==> src/rtl/serrx_pkg.sv <==
// Shared definitions for the buffered serial receiver: parity modes, FSM states
// and the parity check used at the stop bit.
package serrx_pkg;

  localparam logic [1:0] PAR_NONE = 2'd0;
  localparam logic [1:0] PAR_EVEN = 2'd1;
  localparam logic [1:0] PAR_ODD  = 2'd2;

  typedef enum logic [2:0] {
    ST_IDLE,
    ST_START,
    ST_DATA,
    ST_PAR,
    ST_STOP,
    ST_BREAK
  } rx_state_e;

  // Narrower characters are zero-extended, which leaves the XOR unchanged.
  function automatic logic parity_ok(input logic [7:0] data, input logic p, input logic odd);
    return ((^data) ^ p) == odd;
  endfunction

endpackage

==> src/rtl/serrx_fifo_if.sv <==
// CPU-side and line-side signals of the buffered serial receiver.
// The master side drives rxd/rd/clr_err; the receiver is the slave.
interface serrx_fifo_if #(
  parameter int DATA_BITS = 8,
  parameter int DEPTH     = 8
);
  logic                   rxd;
  logic                   rd;
  logic                   clr_err;
  logic [DATA_BITS-1:0]   rdata;
  logic                   rxready;
  logic [$clog2(DEPTH):0] count;
  logic                   perr;
  logic                   ferr;
  logic                   overrun;

  modport master (
    output rxd, rd, clr_err,
    input  rdata, rxready, count, perr, ferr, overrun
  );

  modport slave (
    input  rxd, rd, clr_err,
    output rdata, rxready, count, perr, ferr, overrun
  );
endinterface

==> src/rtl/serrx_fifo_rx_fifo.sv <==
// Synchronous show-ahead FIFO; the head is visible on rdata (zero when empty).
// A push while full is accepted only when a pop frees a slot in the same cycle.
module rx_fifo #(
  parameter int WIDTH = 8,
  parameter int DEPTH = 8
) (
  input  logic                   clk,
  input  logic                   rst,
  input  logic                   push,
  input  logic                   pop,
  input  logic [WIDTH-1:0]       wdata,
  output logic [WIDTH-1:0]       rdata,
  output logic                   full,
  output logic                   empty,
  output logic [$clog2(DEPTH):0] count
);
  localparam int AW = $clog2(DEPTH);

  logic [WIDTH-1:0] r_mem [DEPTH];
  logic [AW-1:0]    r_wr_ptr;
  logic [AW-1:0]    r_rd_ptr;
  logic [AW:0]      r_count;
  logic             w_push;
  logic             w_pop;

  assign empty  = (r_count == '0);
  assign full   = (r_count == (AW+1)'(DEPTH));
  assign w_pop  = pop & ~empty;
  assign w_push = push & (~full | w_pop);

  always_ff @(posedge clk) begin
    if (rst) begin
      r_wr_ptr <= '0;
      r_rd_ptr <= '0;
      r_count  <= '0;
    end else begin
      if (w_push) r_wr_ptr <= r_wr_ptr + AW'(1);
      if (w_pop)  r_rd_ptr <= r_rd_ptr + AW'(1);
      if (w_push & ~w_pop)
        r_count <= r_count + (AW+1)'(1);
      else if (w_pop & ~w_push)
        r_count <= r_count - (AW+1)'(1);
    end
  end

  // Storage needs no reset: the pointers alone define what is valid.
  always_ff @(posedge clk) begin
    if (w_push) r_mem[r_wr_ptr] <= wdata;
  end

  assign rdata = empty ? '0 : r_mem[r_rd_ptr];
  assign count = r_count;

endmodule

==> src/rtl/serrx_fifo.sv <==
// Buffered asynchronous serial receiver: synchroniser, bit timer, framing FSM,
// shift register and sticky error flags in front of a show-ahead FIFO.
//
// state    | meaning
// ST_IDLE  | line idle, waiting for a falling edge on rs
// ST_START | half a bit into the start bit; confirm it is still low
// ST_DATA  | sampling data bits LSB first, one per CLK_DIV cycles
// ST_PAR   | sampling the parity bit
// ST_STOP  | sampling the stop bit, then push or flag an error
// ST_BREAK | line held low after a framing error; wait for it to rise
module serrx_fifo #(
  parameter int CLK_DIV   = 16,
  parameter int DATA_BITS = 8,
  parameter int PARITY    = 0,
  parameter int DEPTH     = 8
) (
  input  logic         m_clock,
  input  logic         p_reset,
  serrx_fifo_if.slave  bus
);
  import serrx_pkg::*;

  localparam int TW = $clog2(CLK_DIV);
  localparam int BW = $clog2(DATA_BITS);
  localparam logic [TW-1:0] T_FULL = TW'(CLK_DIV - 1);
  localparam logic [TW-1:0] T_HALF = TW'(CLK_DIV / 2 - 1);
  localparam logic [BW-1:0] LAST_BIT = BW'(DATA_BITS - 1);
  localparam logic [1:0] PMODE = 2'(PARITY);

  logic                 r_sync1;
  logic                 r_sync2;
  rx_state_e            r_state;
  logic [TW-1:0]        r_timer;
  logic [BW-1:0]        r_bitcnt;
  logic [DATA_BITS-1:0] r_shift;
  logic                 r_par;
  logic                 r_perr;
  logic                 r_ferr;
  logic                 r_ovr;

  logic                 w_rs;
  logic                 w_tc;
  logic                 w_stop_smp;
  logic                 w_par_good;
  logic                 w_push;
  logic                 w_full;
  logic                 w_empty;

  assign w_rs       = r_sync2;
  assign w_tc       = (r_timer == '0);
  assign w_stop_smp = (r_state == ST_STOP) && w_tc;
  assign w_par_good = (PMODE == PAR_NONE) ||
                      parity_ok(8'(r_shift), r_par, PMODE == PAR_ODD);
  assign w_push     = w_stop_smp && w_rs && w_par_good;

  always_ff @(posedge m_clock) begin
    if (p_reset) begin
      r_sync1  <= 1'b1;
      r_sync2  <= 1'b1;
      r_state  <= ST_IDLE;
      r_timer  <= '0;
      r_bitcnt <= '0;
      r_shift  <= '0;
      r_par    <= 1'b0;
    end else begin
      r_sync1 <= bus.rxd;
      r_sync2 <= r_sync1;
      case (r_state)
        ST_IDLE: begin
          if (!w_rs) begin
            r_state <= ST_START;
            r_timer <= T_HALF;
          end
        end
        ST_START: begin
          if (!w_tc) begin
            r_timer <= r_timer - TW'(1);
          end else if (w_rs) begin
            r_state <= ST_IDLE;
          end else begin
            r_state  <= ST_DATA;
            r_timer  <= T_FULL;
            r_bitcnt <= '0;
          end
        end
        ST_DATA: begin
          if (!w_tc) begin
            r_timer <= r_timer - TW'(1);
          end else begin
            r_shift <= {w_rs, r_shift[DATA_BITS-1:1]};
            r_timer <= T_FULL;
            if (r_bitcnt == LAST_BIT)
              r_state <= (PMODE != PAR_NONE) ? ST_PAR : ST_STOP;
            else
              r_bitcnt <= r_bitcnt + BW'(1);
          end
        end
        ST_PAR: begin
          if (!w_tc) begin
            r_timer <= r_timer - TW'(1);
          end else begin
            r_par   <= w_rs;
            r_timer <= T_FULL;
            r_state <= ST_STOP;
          end
        end
        ST_STOP: begin
          // Leaving mid-stop-bit lets a following start bit be caught early.
          if (!w_tc)
            r_timer <= r_timer - TW'(1);
          else
            r_state <= w_rs ? ST_IDLE : ST_BREAK;
        end
        ST_BREAK: begin
          if (w_rs) r_state <= ST_IDLE;
        end
        default: r_state <= ST_IDLE;
      endcase
    end
  end

  // A new error in the same cycle as clr_err wins.
  always_ff @(posedge m_clock) begin
    if (p_reset) begin
      r_perr <= 1'b0;
      r_ferr <= 1'b0;
      r_ovr  <= 1'b0;
    end else begin
      r_perr <= (w_stop_smp && w_rs && !w_par_good) || (r_perr && !bus.clr_err);
      r_ferr <= (w_stop_smp && !w_rs) || (r_ferr && !bus.clr_err);
      r_ovr  <= (w_push && w_full && !bus.rd) || (r_ovr && !bus.clr_err);
    end
  end

  rx_fifo #(
    .WIDTH (DATA_BITS),
    .DEPTH (DEPTH)
  ) u_fifo (
    .clk   (m_clock),
    .rst   (p_reset),
    .push  (w_push),
    .pop   (bus.rd),
    .wdata (r_shift),
    .rdata (bus.rdata),
    .full  (w_full),
    .empty (w_empty),
    .count (bus.count)
  );

  assign bus.rxready = ~w_empty;
  assign bus.perr    = r_perr;
  assign bus.ferr    = r_ferr;
  assign bus.overrun = r_ovr;

endmodule

==> src/flat_wrapper.sv <==
// flat-port wrapper written by rule: the top's interface ports become plain ports
module serrx_fifo_flat import serrx_pkg::*;
#(
  parameter int CLK_DIV   = 16,
  parameter int DATA_BITS = 8,
  parameter int PARITY    = 0,
  parameter int DEPTH     = 8
)
  (m_clock, p_reset, bus_rxd, bus_rd, bus_clr_err, bus_rdata, bus_rxready, bus_count, bus_perr, bus_ferr, bus_overrun);
  serrx_fifo_if #(.DATA_BITS(DATA_BITS), .DEPTH(DEPTH)) bus_i ();
  input  logic m_clock;
  input  logic p_reset;
  input wire logic [$bits(bus_i.rxd)-1:0] bus_rxd;
  input wire logic [$bits(bus_i.rd)-1:0] bus_rd;
  input wire logic [$bits(bus_i.clr_err)-1:0] bus_clr_err;
  output wire logic [$bits(bus_i.rdata)-1:0] bus_rdata;
  output wire logic [$bits(bus_i.rxready)-1:0] bus_rxready;
  output wire logic [$bits(bus_i.count)-1:0] bus_count;
  output wire logic [$bits(bus_i.perr)-1:0] bus_perr;
  output wire logic [$bits(bus_i.ferr)-1:0] bus_ferr;
  output wire logic [$bits(bus_i.overrun)-1:0] bus_overrun;
  assign bus_i.rxd = bus_rxd;
  assign bus_i.rd = bus_rd;
  assign bus_i.clr_err = bus_clr_err;
  assign bus_rdata = bus_i.rdata;
  assign bus_rxready = bus_i.rxready;
  assign bus_count = bus_i.count;
  assign bus_perr = bus_i.perr;
  assign bus_ferr = bus_i.ferr;
  assign bus_overrun = bus_i.overrun;
  serrx_fifo #(.CLK_DIV(CLK_DIV), .DATA_BITS(DATA_BITS), .PARITY(PARITY), .DEPTH(DEPTH)) u_core (.m_clock(m_clock), .p_reset(p_reset), .bus(bus_i));
endmodule
==> config.mk <==
export PLATFORM = asap7
export DESIGN_NAME = serrx_fifo_flat
export DESIGN_NICKNAME = d
export VERILOG_FILES = /design/src/rtl/serrx_pkg.sv /design/src/rtl/serrx_fifo_if.sv /design/src/rtl/serrx_fifo_rx_fifo.sv /design/src/rtl/serrx_fifo.sv /design/src/flat_wrapper.sv
export SDC_FILE = /design/constraint.sdc
export NUM_CORES = 1
export LEC_CHECK = 0
export BUFFER_PORTS_ARGS = -buffer_cell BUFx2_ASAP7_75t_R
export CAP_MARGIN = 20
export CELL_PAD_IN_SITES_DETAIL_PLACEMENT = 0
export CELL_PAD_IN_SITES_GLOBAL_PLACEMENT = 1
export CORE_MARGIN = 2.5
export CORE_UTILIZATION = 50
export CORNER = TC
export CTS_CLUSTER_SIZE = 8
export DETAILED_ROUTE_END_ITERATION = 8
export PLACE_DENSITY = 0.79
export REMOVE_ABC_BUFFERS = 1
export SLEW_MARGIN = 30
export SYNTH_ARGS = -nofsm -noshare
export SYNTH_HDL_FRONTEND = slang
export SYNTH_SLANG_ARGS = --single-unit
==> constraint.sdc <==
# times in ps, capacitances in fF
create_clock -name m_clock -period 375 [get_ports m_clock]
set_input_delay 56.25 -clock m_clock [delete_from_list [all_inputs] [get_ports m_clock]]
set_output_delay 56.25 -clock m_clock [all_outputs]
set_load 0.5 [all_outputs]
==> run metrics, run 1 <==
share of cells above drive strength 1 33.5%; vias per inst 7.20; Max Clock Freq 2720 MHz; Critical path destination bus_rdata[1]; GRT overflow 0; DR WL/cell 2.04 um; Pwr Total 0.796 mW; WS Path Type flop to primary output; dpl cells 653; max-cap violation count 0; CP endpoint kind primary output; finished layout cell area 77.4 um2; Final nets 590; Arrival @ worst endpoint 312 ps; post-synth top area cell DFFHQNx1; Post-CTS Hold Buffers 0; Hold Crit Class input pin to flop; most instantiated cells after synthesis DFFHQNx1, NAND2x1, INVx1, AND2x2, OA21x2; RePlAce Congestion 0.538; P per Cell Area 10300 mW/mm2; Die Wd 17.1 um; Final WS setup 6.69 ps; Synth-to-Final Area Change 6.20%; H-tree depth 3; largest net degree at the start of global routing 42; sequential cell area fraction in the yosys report 40.0%; die area 291 um2; Post-synth top flop DFFHQNx1; first-pass GRT wire length 2110 um; # DRC 0; hold slack 9.13 ps; port bufs 20; Slew headroom 59.4%; post-route insts no fill 674; row count 43; M2 WL 555 um; post-layout util 55.6%; diode count 0; DR WL M4 135 um; Worst EP required 319 ps; static leakage power 79.8 nW; routed wl M3 665 um; Worst-path clk slew 28 ps; r2r setup slk 37 ps; starting density of the core 52.3%; Final min period 368 ps; drt first pass iters 3; Starting DRT DRC Count 96; Clk Latency, worst-skew pair 67 ps; setup_tns 0 ps; final setup vio count 0; clock sinks 100; worst slew pin tran 130 ps; reg2reg end u_core.u_fifo.count[2]$_SDFFE_PP0P_; Startpoint Class flop; DP Worst Slack 36.8 ps; Total Routed Length 1370 um; Die Span Y 17.1 um; Top-Level Pins 21; RSZ-0062 raised after global routing yes; Ys Warns 1; Via Count 4851; period utilization 98.2%; dpl cell area 74.3 um2; worst r2r path cells 9; Antenna Nets Post-Route 0; vias in the first global route 4387; Critical Path Fanout Max 8; maximum VDD drop 4940 uV; hpwl dp 913 um; Synth area leaders DFFHQNx1, NAND2x1, OA211x2; number of buffers created by CTS 9; Seq cells post-synth 100; Post-synth ARST share 0%; post-synth top area share 40.0%; root buf cell BUFx4; clock skew 3.99 ps; outcome complete, no violations; Hold Vio Cnt, Final 0; number of distinct library cells after synthesis 32; CTS tree done; gr usage total 5.63%; Post-Synthesis Cells 571; core area 139 um2; worst r2r src u_core.r_timer[1]$_SDFFE_PP0P_; Final Max Slew Viols 0; Clock Tree Buf Depth 2; Mapped Area 72.8 um2; most common cell in the netlist DFFHQNx1; Avg Inst Size Synth 0.128 um2; Top Layer Used M5
-- power by group --
group          switching, mW  leakage, nW  internal, mW
combinational          0.114         55.1         0.111
sequential            0.0147         21.9         0.342
clock                  0.105         2.92         0.109
-- cell families (layout without fill, tap and decap cells) --
group,after synthesis,after routing,share of synthesized area [%]
buffers and inverters,103,120,9.13
XOR/XNOR,1,1,0.220
AND/OR/NAND/NOR,212,212,27.1
flip-flops,100,100,40.0
adder cells (fa/ha/maj),1,1,0.280
AO/OA/AOI/OAI,154,154,23.2
-- worst min-delay path by stage --
| stage | start | to | slack, ps | depth (start not counted) |
|---|---|---|---|---|
| floorplan | u_core.r_sync1$_SDFF_PP1_ | u_core.r_sync2$_SDFF_PP1_ | 46 | 1 |
| global placement | u_core.r_sync1$_SDFF_PP1_ | u_core.r_sync2$_SDFF_PP1_ | 46 | 1 |
| detailed placement | u_core.r_sync1$_SDFF_PP1_ | u_core.r_sync2$_SDFF_PP1_ | 47 | 1 |
| CTS | bus_rxd | u_core.r_sync1$_SDFF_PP1_ | 7 | 2 |
| global route | bus_rxd | u_core.r_sync1$_SDFF_PP1_ | 5 | 2 |
| finish | bus_rxd | u_core.r_sync1$_SDFF_PP1_ | 9 | 2 |
-- sequential cells by signal (all words and copies together) (netlist names), named ones only --
signal / flops
u_core.bus.ferr: 1
u_core.u_fifo.r_wr_ptr: 3
u_core.u_fifo.r_rd_ptr: 3
u_core.bus.overrun: 1
u_core.r_state: 3
u_core.r_shift: 8
u_core.r_bitcnt: 3
u_core.r_sync2: 1
u_core.u_fifo.r_mem: 64
u_core.u_fifo.count: 4
u_core.r_sync1: 1
u_core.bus.perr: 1
u_core.r_timer: 4
-- worst max-delay path, cell delays in order (launching register included) --
cell and delay, ps:
DFFHQNx2 75, BUFx3 26, INVx2 14, OA211x2 39
OR3x1 32, OA211x2 37, BUFx2 20
-- per-layer routing --
| layer | track usage [%] | vias to the layer above |
|---|---|---|
| M7 | 0 | - |
| M6 | 0 | 0 |
| M5 | 0.968 | 0 |
| M4 | 2.40 | 17 |
| M3 | 11.4 | 219 |
| M2 | 12.5 | 2676 |
| M1 | - | 1939 |
-- cell usage in the layout (no fill, tap or decap), drive strengths merged, types with 4 or more instances in the layout --
master  count
DFFHQN    100
NAND2      84
INV        67
BUF        53
AND2       43
OA21       43
OA211      42
AOI21      33
AO21       26
AND3       19
NOR2       18
OR3        17
AND4       11
OR5         7
OR2         5
AOI211      4
AND5        4
-- cell type report --
cell class | count | area, um2
Clock inverter | 1 | 0.0729
Tap cell | 86 | 2.51
Multi-Input combinational cell | 368 | 37.0
Inverter | 66 | 2.93
Clock buffer | 14 | 2.08
Sequential cell | 100 | 29.2
Timing Repair Buffer | 39 | 3.54
Fill cell | 718 | 61.8
-- repair_timing --
| action | in CTS | in global routing |
|---|---|---|
| pin swaps | 0 | 1 |
| setup buffers | 0 | 1 |
| resized for setup | 3 | 13 |
| gates cloned | 0 | 5 |
| endpoints found under the setup margin | 8 | 8 |
Power figures use the tool's default switching activity.
==> run 2: changes to the inputs <==
Settings changed: CORE_UTILIZATION 50 to 45, PLACE_DENSITY 0.79 to 0.72.
==> run metrics, run 2 (synthesized netlist as in run 1, its figures left out) <==
CP endpoint kind primary output (unchanged); finished layout cell area 78.4 um2 (was 77.4 um2); most frequent cells in the layout DFFHQNx1, NAND2x1, INVx1 (unchanged); most common cell after layout, fill and taps aside DFFHQNx1 (unchanged); CTS tree done (unchanged); M2 WL 610 um (was 555 um); clock sinks 100 (unchanged); Clk Latency, worst-skew pair 68 ps (was 67 ps); worst r2r path cells 9 (unchanged); first-pass GRT wire length 2130 um (was 2110 um); gr usage total 5.20% (was 5.63%); WS Path Type flop to primary output (unchanged); die area 314 um2 (was 291 um2); Slew headroom 59.4% (about the same); drt first pass iters 4 (was 3); Starting DRT DRC Count 106 (was 96); RePlAce Congestion 0.535 (was 0.538); register with the most flip-flops u_core.u_fifo.r_mem (unchanged); number of flip-flops in the largest register 64 (unchanged); worst r2r src u_core.r_timer[1]$_SDFFE_PP0P_ (unchanged); diode count 0 (unchanged); Die Wd 17.7 um (was 17.1 um); Clock Tree Buf Depth 2 (unchanged); vias per inst 7.01 (was 7.20); hpwl dp 951 um (was 913 um); number of buffers created by CTS 9 (unchanged); Final min period 364 ps (was 368 ps); port bufs 20 (unchanged); Die Span Y 17.7 um (was 17.1 um); RSZ-0062 raised after global routing yes (unchanged); H-tree depth 3 (unchanged); Final nets 594 (was 590); outcome complete, no violations (unchanged); maximum VDD drop 2820 uV (was 4940 uV); starting density of the core 46.4% (was 52.3%); Worst-path clk slew 29 ps (was 28 ps); GRT overflow 0 (unchanged); row count 46 (was 43); DR WL/cell 2.04 um (about the same); Worst EP required 319 ps (about the same); worst hold stages 2 (unchanged); root buf cell BUFx4 (unchanged); Max Clock Freq 2740 MHz (was 2720 MHz); Critical Path Fanout Max 20 (was 8); Largest regs u_core.u_fifo.r_mem x64, u_core.r_shift x8 (unchanged); r2r setup slk 31 ps (was 37 ps); fillers 830 (was 718); vias in the first global route 4249 (was 4387); Top-Level Pins 21 (unchanged); Total Routed Length 1400 um (was 1370 um); static leakage power 81.7 nW (was 79.8 nW); Synth-to-Final Area Change 7.57% (was 6.20%); Final Max Slew Viols 0 (unchanged); Startpoint Class flop (unchanged); DR WL M4 103 um (was 135 um); core area 157 um2 (was 139 um2); share of cells above drive strength 1 33.6% (was 33.5%); dpl cell area 74.6 um2 (was 74.3 um2); period utilization 97.2% (was 98.2%); Via Count 4796 (was 4851); largest net degree at the start of global routing 42 (unchanged); reg2reg end u_core.u_fifo.count[2]$_SDFFE_PP0P_ (unchanged); Hold Vio Cnt, Final 0 (unchanged); # DRC 0 (unchanged); Pwr Total 0.822 mW (was 0.796 mW); routed wl M3 671 um (was 665 um); Antenna Nets Post-Route 0 (unchanged); worst slew pin tran 130 ps (about the same); Arrival @ worst endpoint 308 ps (was 312 ps); final setup vio count 0 (unchanged); clock skew 5.08 ps (was 3.99 ps); hold path endpoint u_core.r_sync1$_SDFF_PP1_ (unchanged); Worst Hold Launch bus_rxd (unchanged); max-cap violation count 0 (unchanged); P per Cell Area 10500 mW/mm2 (was 10300 mW/mm2); Hold Crit Class input pin to flop (unchanged)
[run 2: cell count changes in the layout (fill, tap and decap cells not counted), moves of 2 or more]
cell,previous run,this run
BUFx24,1,3
INVx3,2,0
BUFx10,5,2
BUFx3,12,17
[run 2: stage by stage]
step | TNS [ps] | utilization [%] | setup WS [ps] | std cells | hold slack (ps)
6_report | 0 | 49.9 | 10.6 | 684 | 6.75
5_1_grt | -11.7 | 49.9 | -3.15 | 684 | 2.19
4_1_cts | 0 | 49.3 | 0.887 | 678 | 5.61
3_5_place_dp | 0 | 47.5 | 34.4 | 660 | 47.0
3_3_place_gp | 0 | 47.5 | 39.6 | 660 | 46.3
2_1_floorplan | -128 | - | -15.9 | 534 | 45.7
[run 2: routing by layer]
layer  vias up  track usage, %  share of wire (%)
M1        1947               -                  -
M2        2659            11.9                 44
M3         177            10.2                 48
M4          13            2.31                7.4
M5           0           0.796               0.86
M6           0               0                  0
M7           -               0                  0
[run 2: repair_timing]
action | in CTS | in global routing
setup buffers | 3 | 4
gates resized for setup | 4 | 7
hold buffers | 0 | 0
setup endpoints to repair | 8 | 8
gates cloned | 0 | 2
[run 2: how the worst max path moves through the flow]
stage	slack (ps)	to	depth (start not counted)
after floorplan	-16	bus_rdata[0]	4
after global placement	40	u_core.u_fifo.count[2]$_SDFFE_PP0P_	9
after detailed placement	34	u_core.u_fifo.count[2]$_SDFFE_PP0P_	9
after CTS	0.9	bus_rdata[5]	6
after global routing	-3	bus_rdata[0]	6
final	11	bus_rdata[5]	6
[run 2: area by class of cell]
type	count	area, um2	share of cell area, %
multi-input cells	368	37.0	47.3
flip-flops and latches	100	29.2	37.2
repair buffers	43	3.99	5.10
inverters	66	2.93	3.74
well taps	92	2.68	3.42
clock buffers	15	2.54	3.24
[run 2: worst max-delay path, stage by stage (launching register included)]
cell	delay, ps
DFFHQNx1	61
BUFx3	29
BUFx12f	24
OA211x2	37
OR3x1	31
OA211x2	36
BUFx2	20
[run 2: power breakdown]
| part | switching [mW] | total, mW | internal (mW) |
|---|---|---|---|
| Clock | 0.105 | 0.240 | 0.135 |
| Combinational | 0.115 | 0.228 | 0.113 |
| Sequential | 0.0123 | 0.354 | 0.342 |
| Total | 0.232 | 0.822 | 0.590 |
==> run 3: changes to the inputs <==
Settings changed: CORE_MARGIN 2.5 to 1.
==> run metrics, run 3 (synthesized netlist as in run 1, its figures left out) <==
root buf cell BUFx4 (unchanged); share of cells above drive strength 1 33.2% (was 33.6%); clock skew 4.15 ps (was 5.08 ps); Final min period 362 ps (was 364 ps); RePlAce Congestion 0.546 (was 0.535); CP dominant cell by count OA211x2 (unchanged); row count 46 (unchanged); diode count 0 (unchanged); Worst EP required 319 ps (about the same); static leakage power 79.7 nW (was 81.7 nW); Hold Vio Cnt, Final 0 (unchanged); period utilization 96.4% (was 97.2%); DR WL M4 73 um (was 103 um); Die Wd 14.7 um (was 17.7 um); Die Span Y 14.7 um (was 17.7 um); Max Clock Freq 2770 MHz (was 2740 MHz); H-tree depth 3 (unchanged); # DRC 0 (unchanged); largest net degree at the start of global routing 33 (was 42); fillers 805 (was 830); Largest regs u_core.u_fifo.r_mem x64, u_core.r_shift x8 (unchanged); Clock Tree Buf Depth 2 (unchanged); die area 217 um2 (was 314 um2); P per Cell Area 10100 mW/mm2 (was 10500 mW/mm2); Post-CTS Hold Buffers 0 (unchanged); Antenna Nets Post-Route 0 (unchanged); most common cell after layout, fill and taps aside DFFHQNx1 (unchanged); Arrival @ worst endpoint 305 ps (was 308 ps); number of buffers created by CTS 9 (unchanged); crit path cell chain BUFx12f, NAND2x1, OA211x2, OR3x1, OA211x2, BUFx2 (was BUFx3, BUFx12f, OA211x2, OR3x1, OA211x2, BUFx2); Synth-to-Final Area Change 6.08% (was 7.57%); hpwl dp 902 um (was 951 um); worst slew pin tran 137 ps (was 130 ps); vias in the first global route 4227 (was 4249); most frequent cells in the layout DFFHQNx1, NAND2x1, INVx1 (unchanged); Final Max Slew Viols 0 (unchanged); Final nets 587 (was 594); maximum VDD drop 3110 uV (was 2820 uV); port bufs 20 (unchanged); starting density of the core 46.2% (was 46.4%); WS Path Type flop to primary output (unchanged); Hold Crit Class input pin to flop (unchanged); core area 158 um2 (was 157 um2); DR WL/cell 1.92 um (was 2.04 um); RSZ-0062 raised after global routing no (was yes); Slew headroom 57.3% (was 59.4%); GRT overflow 0 (unchanged); first-pass GRT wire length 2080 um (was 2130 um); Clk Latency, worst-skew pair 66 ps (was 68 ps); drt first pass iters 4 (unchanged); CP endpoint kind primary output (unchanged); Startpoint Class flop (unchanged); post-route insts no fill 677 (was 684); outcome complete, no violations (unchanged); Top Layer Used M5 (unchanged); register with the most flip-flops u_core.u_fifo.r_mem (unchanged); gr usage total 7.58% (was 5.20%); M2 WL 582 um (was 610 um); vias per inst 6.90 (was 7.01); Starting DRT DRC Count 110 (was 106); routed wl M3 626 um (was 671 um); clock sinks 100 (unchanged); Total Routed Length 1300 um (was 1400 um); slowest library cell on the worst path DFFHQNx2 (was DFFHQNx1); Critical Path Fanout Max 20 (unchanged); Via Count 4673 (was 4796); number of flip-flops in the largest register 64 (unchanged); final setup vio count 0 (unchanged); dpl cells 657 (was 660); Worst-path clk slew 28 ps (was 29 ps); max-cap violation count 0 (unchanged); Max stage delay on crit path 73 ps (was 61 ps); dpl cell area 74.3 um2 (was 74.6 um2); finished layout cell area 77.3 um2 (was 78.4 um2); Top-Level Pins 21 (unchanged); CTS tree done (unchanged)
[run 3: what timing repair did]
| item | 4_1_cts | 5_1_grt |
|---|---|---|
| setup buffers | 2 | 1 |
| gates resized for setup | 2 | 10 |
| endpoints found under the hold margin | 0 | 0 |
| endpoints found under the setup margin | 8 | 8 |
| gates cloned | 0 | 2 |
[run 3: through the flow]
stage	power, mW	hold WS (ps)	utilization, %	setup TNS, ps	setup slack, ps
after floorplan	0.528	45.7	-	-128	-15.9
after global placement	0.577	46.4	47.1	0	40.2
after detailed placement	0.578	46.7	47.1	0	36.7
after CTS	0.774	5.99	48.6	0	4.31
after global routing	0.806	1.02	49.0	0	0.184
final	0.779	9.07	49.0	0	13.5
[run 3: worst max-delay path, delay by kind of cell (launching register included)]
| family | cells | cell delay (ps) |
|---|---|---|
| flip-flops | 1 | 73 |
| AO/OA/AOI/OAI | 2 | 74 |
| AND/OR/NAND/NOR | 2 | 41 |
| buffers and inverters | 2 | 48 |
[run 3: final timing paths]
path | cells past startpoint | to | slack (ps) | startpoint
setup / recovery | 6 | bus_rdata[4] | 13 | flop
hold / removal | 2 | u_core.r_sync1$_SDFF_PP1_ | 9 | bus_rxd
setup reg to reg | 9 | u_core.u_fifo.count[2]$_SDFFE_PP0P_ | 36 | u_core.r_timer[1]$_SDFFE_PP0P_
hold reg to reg | 1 | u_core.r_sync2$_SDFF_PP1_ | 46 | u_core.r_sync1$_SDFF_PP1_
[run 3: layer usage]
metal | global-route usage (%) | up-vias
M7 | 0 | -
M6 | 0 | 0
M5 | 2.16 | 0
M4 | 1.85 | 18
M3 | 14.7 | 169
M2 | 18.4 | 2552
M1 | - | 1934
[run 3: power breakdown]
group / switching, mW / leakage [nW] / internal, mW
registers: 0.0138 / 21.9 / 0.342
logic: 0.111 / 55.2 / 0.112
clock network: 0.103 / 2.63 / 0.0969
[run 3: area by class of cell]
| cell class | count | area (um2) | share of cell area, % |
|---|---|---|---|
| timing repair buffer | 36 | 3.47 | 4.49 |
| tap | 92 | 2.68 | 3.47 |
| sequential | 100 | 29.2 | 37.8 |
| multi-input combinational | 368 | 37.0 | 47.9 |
| inverter | 66 | 2.92 | 3.77 |
| clock inverter | 2 | 0.146 | 0.189 |
| clock buffer | 13 | 1.84 | 2.38 |
